<file path="config.mk">
export PLATFORM = asap7
export DESIGN_NAME = line_mem_arbiter
export DESIGN_NICKNAME = d
export VERILOG_FILES = /design/src/rtl/line_mem_arbiter_pkg.sv /design/src/rtl/burst_line_buffer.sv /design/src/rtl/line_mem_arbiter.sv
export SDC_FILE = /design/constraint.sdc
export NUM_CORES = 2
export LEC_CHECK = 0
export ABC_AREA = 0
export BUFFER_PORTS_ARGS = -buffer_cell BUFx2_ASAP7_75t_R
export CORE_AREA = 1 1 33.5 33.7
export CORNER = WC
export DETAILED_ROUTE_END_ITERATION = 8
export DIE_AREA = 0 0 34.5 34.7
export PLACE_DENSITY = 0.81
export SLEW_MARGIN = 10
export SYNTH_ARGS = -nofsm -noshare
export SYNTH_HDL_FRONTEND = slang
export SYNTH_SLANG_ARGS = --single-unit
</file>
<file path="constraint.sdc">
# times in ps, capacitances in fF
create_clock -name clk -period 1140 [get_ports clk]
set_clock_uncertainty 20 [all_clocks]
set_input_delay 57 -clock clk [delete_from_list [all_inputs] [get_ports clk]]
set_output_delay 57 -clock clk [all_outputs]
set_load 1 [all_outputs]
</file>
<file path="src/rtl/line_mem_arbiter_pkg.sv">
// rtl/line_mem_arbiter_pkg.sv - shared types and constants for the line memory arbiter
package arb_types;

    localparam int LINE_W      = 256;
    localparam int BURST_W     = 64;
    localparam int ADDR_W      = 32;
    localparam int BEATS       = LINE_W / BURST_W;
    localparam int BEAT_IDX_W  = $clog2(BEATS);
    localparam int OFFSET_BITS = 5;

    typedef enum logic [1:0] {
        IDLE,
        READ,
        WRITE,
        DONE
    } arb_state_t;

    typedef enum logic {
        OWN_I,
        OWN_D
    } arb_owner_t;

    // Strip the byte offset so the memory always sees a line-aligned base
    function automatic logic [ADDR_W-1:0] line_base(input logic [ADDR_W-1:0] addr);
        return {addr[ADDR_W-1:OFFSET_BITS], {OFFSET_BITS{1'b0}}};
    endfunction

endpackage

</file>
<file path="src/rtl/burst_line_buffer.sv">
// rtl/burst_line_buffer.sv - beat counter plus line register for burst serialize/deserialize
module burst_line_buffer
    import arb_types::*;
(
    input  logic                  clk,
    input  logic                  rst,
    input  logic                  clear,
    input  logic                  load,
    input  logic [LINE_W-1:0]     load_line,
    input  logic                  advance,
    input  logic                  store,
    input  logic [BURST_W-1:0]    beat_in,
    output logic [BEAT_IDX_W-1:0] beat_idx,
    output logic [BURST_W-1:0]    beat_out,
    output logic [LINE_W-1:0]     line_next,
    output logic                  last_beat
);

    logic [LINE_W-1:0]     line_q;
    logic [BEAT_IDX_W-1:0] cnt_q;

    // Merge the incoming beat into its slot so the completed line is visible on the final beat
    always_comb begin
        line_next = line_q;
        if (store) begin
            line_next[int'(cnt_q) * BURST_W +: BURST_W] = beat_in;
        end
    end

    assign beat_idx  = cnt_q;
    assign beat_out  = line_q[int'(cnt_q) * BURST_W +: BURST_W];
    assign last_beat = (cnt_q == BEAT_IDX_W'(BEATS - 1));

    // Line register: bulk load for write-backs, per-beat fill for reads
    always_ff @(posedge clk or negedge rst) begin
        if (!rst) begin
            line_q <= '0;
        end else if (load) begin
            line_q <= load_line;
        end else begin
            line_q <= line_next;
        end
    end

    // Beat counter; wraps to zero naturally after the last beat, cleared between transactions
    always_ff @(posedge clk or negedge rst) begin
        if (!rst) begin
            cnt_q <= '0;
        end else if (clear) begin
            cnt_q <= '0;
        end else if (advance) begin
            cnt_q <= cnt_q + 1'b1;
        end
    end

endmodule

</file>
<file path="src/rtl/line_mem_arbiter.sv">
// rtl/line_mem_arbiter.sv - I/D line arbiter onto one burst memory port (option ARB_FIXED_DPRIO_EN)
module line_mem_arbiter
    import arb_types::*;
(
    input  logic               clk,
    input  logic               rst,
    input  logic               i_read,
    input  logic [ADDR_W-1:0]  i_address,
    output logic [LINE_W-1:0]  i_rdata,
    output logic               i_resp,
    input  logic               d_read,
    input  logic               d_write,
    input  logic [ADDR_W-1:0]  d_address,
    input  logic [LINE_W-1:0]  d_wdata,
    output logic [LINE_W-1:0]  d_rdata,
    output logic               d_resp,
    output logic               mem_read,
    output logic               mem_write,
    output logic [ADDR_W-1:0]  mem_address,
    output logic [BURST_W-1:0] mem_wdata,
    input  logic [BURST_W-1:0] mem_rdata,
    input  logic               mem_resp
);

    arb_state_t            state_q;
    arb_state_t            state_d;
    arb_owner_t            owner_q;
    arb_owner_t            last_grant_q;
    arb_owner_t            grant_owner;
    logic [ADDR_W-1:0]     addr_q;
    logic [LINE_W-1:0]     i_rdata_q;
    logic [LINE_W-1:0]     d_rdata_q;
    logic                  any_req;
    logic                  d_req;
    logic                  grant_d;
    logic                  buf_clear;
    logic                  buf_load;
    logic                  beat_adv;
    logic                  beat_store;
    logic                  final_read_beat;
    logic [BEAT_IDX_W-1:0] beat_idx;
    logic [BURST_W-1:0]    beat_out;
    logic [LINE_W-1:0]     line_next;
    logic                  last_beat;

    assign d_req   = d_read | d_write;
    assign any_req = i_read | d_req;

`ifdef ARB_FIXED_DPRIO_EN
    // D-side always wins a tie; I-side only gets the port when D is quiet
    assign grant_d = d_req;
`else
    // Round-robin: on a tie, the side that did not win last time goes first
    assign grant_d = d_req & (~i_read | (last_grant_q == OWN_I));
`endif

    assign grant_owner = grant_d ? OWN_D : OWN_I;

    assign beat_adv        = mem_resp & ((state_q == READ) | (state_q == WRITE));
    assign beat_store      = mem_resp & (state_q == READ);
    assign final_read_beat = beat_store & last_beat;

    // Next-state: whole-line transactions, always returning through DONE to IDLE
    always_comb begin
        state_d   = state_q;
        buf_clear = 1'b0;
        buf_load  = 1'b0;
        case (state_q)
            IDLE: begin
                buf_clear = 1'b1;
                if (any_req) begin
                    buf_load = 1'b1;
                    // A D-side request with write set is a write-back even if read is also set
                    state_d  = (grant_d && d_write) ? WRITE : READ;
                end
            end
            READ: begin
                if (mem_resp && last_beat) begin
                    state_d = DONE;
                end
            end
            WRITE: begin
                if (mem_resp && last_beat) begin
                    state_d = DONE;
                end
            end
            DONE: begin
                state_d = IDLE;
            end
            default: begin
                state_d = IDLE;
            end
        endcase
    end

    // State register; an asynchronous reset abandons any burst in flight
    always_ff @(posedge clk or negedge rst) begin
        if (!rst) begin
            state_q <= IDLE;
        end else begin
            state_q <= state_d;
        end
    end

    // Grant capture: owner and line address are frozen for the whole transaction
    always_ff @(posedge clk or negedge rst) begin
        if (!rst) begin
            owner_q      <= OWN_I;
            last_grant_q <= OWN_I;
            addr_q       <= '0;
        end else if (state_q == IDLE && any_req) begin
            owner_q      <= grant_owner;
            last_grant_q <= grant_owner;
            addr_q       <= line_base(grant_d ? d_address : i_address);
        end
    end

    // Returned lines are latched on the final read beat so they are valid during DONE
    always_ff @(posedge clk or negedge rst) begin
        if (!rst) begin
            i_rdata_q <= '0;
            d_rdata_q <= '0;
        end else if (final_read_beat) begin
            if (owner_q == OWN_I) begin
                i_rdata_q <= line_next;
            end else begin
                d_rdata_q <= line_next;
            end
        end
    end

    burst_line_buffer u_buf (
        .clk       (clk),
        .rst       (rst),
        .clear     (buf_clear),
        .load      (buf_load),
        .load_line (d_wdata),
        .advance   (beat_adv),
        .store     (beat_store),
        .beat_in   (mem_rdata),
        .beat_idx  (beat_idx),
        .beat_out  (beat_out),
        .line_next (line_next),
        .last_beat (last_beat)
    );

    assign mem_read    = (state_q == READ);
    assign mem_write   = (state_q == WRITE);
    assign mem_address = addr_q;
    assign mem_wdata   = (state_q == WRITE) ? beat_out : '0;
    assign i_resp      = (state_q == DONE) && (owner_q == OWN_I);
    assign d_resp      = (state_q == DONE) && (owner_q == OWN_D);
    assign i_rdata     = i_rdata_q;
    assign d_rdata     = d_rdata_q;

endmodule

</file>
==> results.md <==
- Status: finished, final reports clean
- Place WS: 283 ps
- P_int: 2.32 mW
- DP Cell Count: 5901
- Post-CTS Setup Bufs: 0
- IO buf count: 986
- Crit path max fanout: 56
- CTS Buffer Depth: 3
- Pin count of the biggest net entering global routing: 96
- First-pass GRT wire length: 29700 um
- Total GRT Usage: 0.200
- Synth Warn #: 1
- Worst Setup EP: mem_wdata[24]
- Vias in the first global route: 48900
- Die area: 1200 um^2
- Switching part of the total power: 0.362
- Drt pass-1 iters: 4
- DRC viols: 0
- Tightest Pin Transition: 320 ps
- WL M3: 10200 um
- Clock sinks: 800
- Total Power: 3.66 mW
- First DRT Iteration DRCs: 1744
- Drt wl/cell: 2.90 um
- Worst r2r dst: i_rdata[155]
- Final Instance Area: 798 um^2
- Fin util: 0.759
- Via count: 55300
- HP Class: in2reg
- WL M4: 4430 um
- Final ANT Viol Nets: 0
- Crit path time final: 1015 ps
- N_diodes: 0
- Comb pwr share: 0.521
- Syn_area_per_cell: 0.145 um^2
- Clock share of power: 0.135
- Area delta synth->final: 34.8%
- Fmax achieved: 986 MHz
- Final #Nets: 7271
- Psw: 1.33 mW
- Via density: 7.67
- Initial Util: 0.563
- Max_cap viols: 0
- Slew HR: 0.000717
- Routability congestion estimate: 0.618
- Final Max Tran Viols: 0
- Power per cell area: 4580 nW/um^2
- Critical path class: reg2out
- Grt ovf: 0
- Synth Register Bits: 800
- DPL Wire Length: 12900 um
- Start of the worst register-to-register path: u_buf.beat_idx[0]
- Die Wd: 34.5 um
- Setup_tns: 0 ps
- Final Hold Viols: 0
- Cell count after synthesis: 4077
- Post-synthesis cell type count: 31
- Io pins: 1002
- Worst Setup SP: u_buf.beat_idx[0]
- RSZ-0062 raised after global routing: no
- Worst skew pair latency: 152 ps
- R2R depth: 6
- Critical path startpoint category: flip-flop
- Clock transition at path regs: 25 ps
- Peak VDD IR: 3.21 mV
- Layout Cells excl Fill: 7216
- WL M2: 5080 um
- Worst Slack Setup Final: 125 ps
- CTS tree: done
- Clk root buf: BUFx8
- CTS buffer count: 45
- Final period utilization: 0.890
- Core ar.: 1050 um^2
- CP Capture Type: primary output
- Row count: 120
- Die height: 34.7 um
- Reg-to-reg setup timing slack: 259 ps
- Share of layout cells above drive strength 1: 0.479
- Worst Path Arrival: 938 ps
- Setup violations, final: 0
- Hold slack: 6.85 ps
- Leakage power total: 8210 nW
- Register share of total power: 0.344
- Drt total wl: 20900 um
- Mapped Area: 592 um^2
- Post-Place Cell Area: 688 um^2
- H-tree Lvls: 2
- Sequential fraction of the synthesis area: 0.512
- CP required: 1063 ps
## routing by layer
metal	global-route usage	vias to the layer above	part of all wire
M7	0.00121	-	0.00072
M6	0	6	0.00048
M5	0.0615	20	0.056
M4	0.0930	1005	0.21
M3	0.413	7315	0.49
M2	0.418	28800	0.24
M1	-	18200	-
## power by group through the flow
| stage | clock, mW | sequential, mW | combinational [mW] |
|---|---|---|---|
| 3_5_place_dp | 0 | 1.26 | 1.62 |
| 3_3_place_gp | 0 | 1.26 | 1.60 |
| 5_1_grt | 0.505 | 1.27 | 1.96 |
| 2_1_floorplan | 0 | 1.23 | 1.20 |
| 4_1_cts | 0.486 | 1.25 | 1.83 |
| 6_report | 0.492 | 1.26 | 1.91 |
## cell type report
class                   count  area, um^2
tie cells                 805        35.2
well taps                 301        8.78
multi-input cells        2258         231
clock inverters            11        1.06
clock buffers              70        17.7
repair buffers           2297         171
inverters                 674        29.6
flip-flops and latches    800         303
fillers                  4121         253
## Yosys cell counts
master / count / area, um^2
DFFASRHQNx1: 800 / 303
INVx1: 672 / 29.4
NAND2x1: 411 / 36.0
AO21x1: 377 / 33.0
OA21x2: 346 / 35.3
BUFx2: 289 / 21.1
AO22x1: 250 / 32.8
OA211x2: 219 / 25.5
AND2x2: 157 / 13.7
AND3x1: 131 / 11.5
AND2x4: 100 / 14.6
AO21x2: 100 / 10.2
AOI21x1: 68 / 7.93
AND4x1: 66 / 6.74
BUFx3: 35 / 3.06
BUFx12f: 11 / 2.89
NOR2x1: 10 / 0.875
BUFx6f: 8 / 1.17
AOI221x1: 3 / 0.612
OA22x2: 3 / 0.437
OAI21x1: 3 / 0.350
OR2x2: 3 / 0.262
OR5x1: 3 / 0.350
AND5x1: 2 / 0.233
AO221x1: 2 / 0.292
INVx2: 2 / 0.117
OR4x1: 2 / 0.204
AND5x2: 1 / 0.292
TIEHIx1: 1 / 0.0437
TIELOx1: 1 / 0.0437
XNOR2x2: 1 / 0.160
## critical path: stages, from the launching register on
cell         delay (ps)
DFFASRHQNx1         186
INVx4               144
BUFx3               126
BUFx3               124
NAND2x1              33
OA211x2              60
OA21x2               41
BUFx2                33
## cells by family (layout without fill, tap and decap cells)
kind of cell | count (synthesis) | count (layout) | share of synthesized area
buffers and inverters | 1017 | 3052 | 0.0974
and+or+nand+nor | 886 | 886 | 0.143
other | 2 | 805 | 0.000148
xor gates and xnor gates | 1 | 1 | 0.000271
DFF | 800 | 800 | 0.512
AOI/OAI and AO/OA | 1371 | 1371 | 0.247
## timing repair
| item | 4_1_cts | 5_1_grt |
|---|---|---|
| endpoints found under the hold margin | 486 | 33 |
| setup endpoints to repair | 0 | 0 |
| hold buffers | 1197 | 33 |
## cell usage in the layout (no fill, tap or decap), types with 5 or more instances in the layout
cell,count
BUFx2,2248
DFFASRHQNx1,800
TIEHIx1,800
INVx1,671
NAND2x1,411
AO21x1,377
OA21x2,346
AO22x1,250
OA211x2,219
AND2x2,157
AND3x1,131
AND2x4,100
AO21x2,100
AOI21x1,68
AND4x1,66
BUFx16f,41
BUFx5,21
BUFx6f,16
BUFx10,13
BUFx3,13
BUFx8,12
NOR2x1,10
INVx3,6
TIELOx1,5
## state kept, by name, indices dropped and copies added, names as in the netlist
signal and flops:
d_rdata 256, u_buf.beat_idx 2, state_q 2, i_rdata 256, u_buf.line_q 256, mem_address 27, last_grant_q 1
## worst min path at each step
stage	start	end	slack [ps]	cells after the start
2_1_floorplan	rst	d_rdata[0]	9	0
3_3_place_gp	i_rdata[173]	i_rdata[173]	64	1
3_5_place_dp	i_rdata[19]	i_rdata[19]	65	1
4_1_cts	d_wdata[235]	u_buf.line_q[235]	-3	5
5_1_grt	d_wdata[175]	u_buf.line_q[175]	-0.3	5
6_report	d_wdata[67]	u_buf.line_q[67]	7	5
Note: power is estimated with default switching activity, not from simulation.
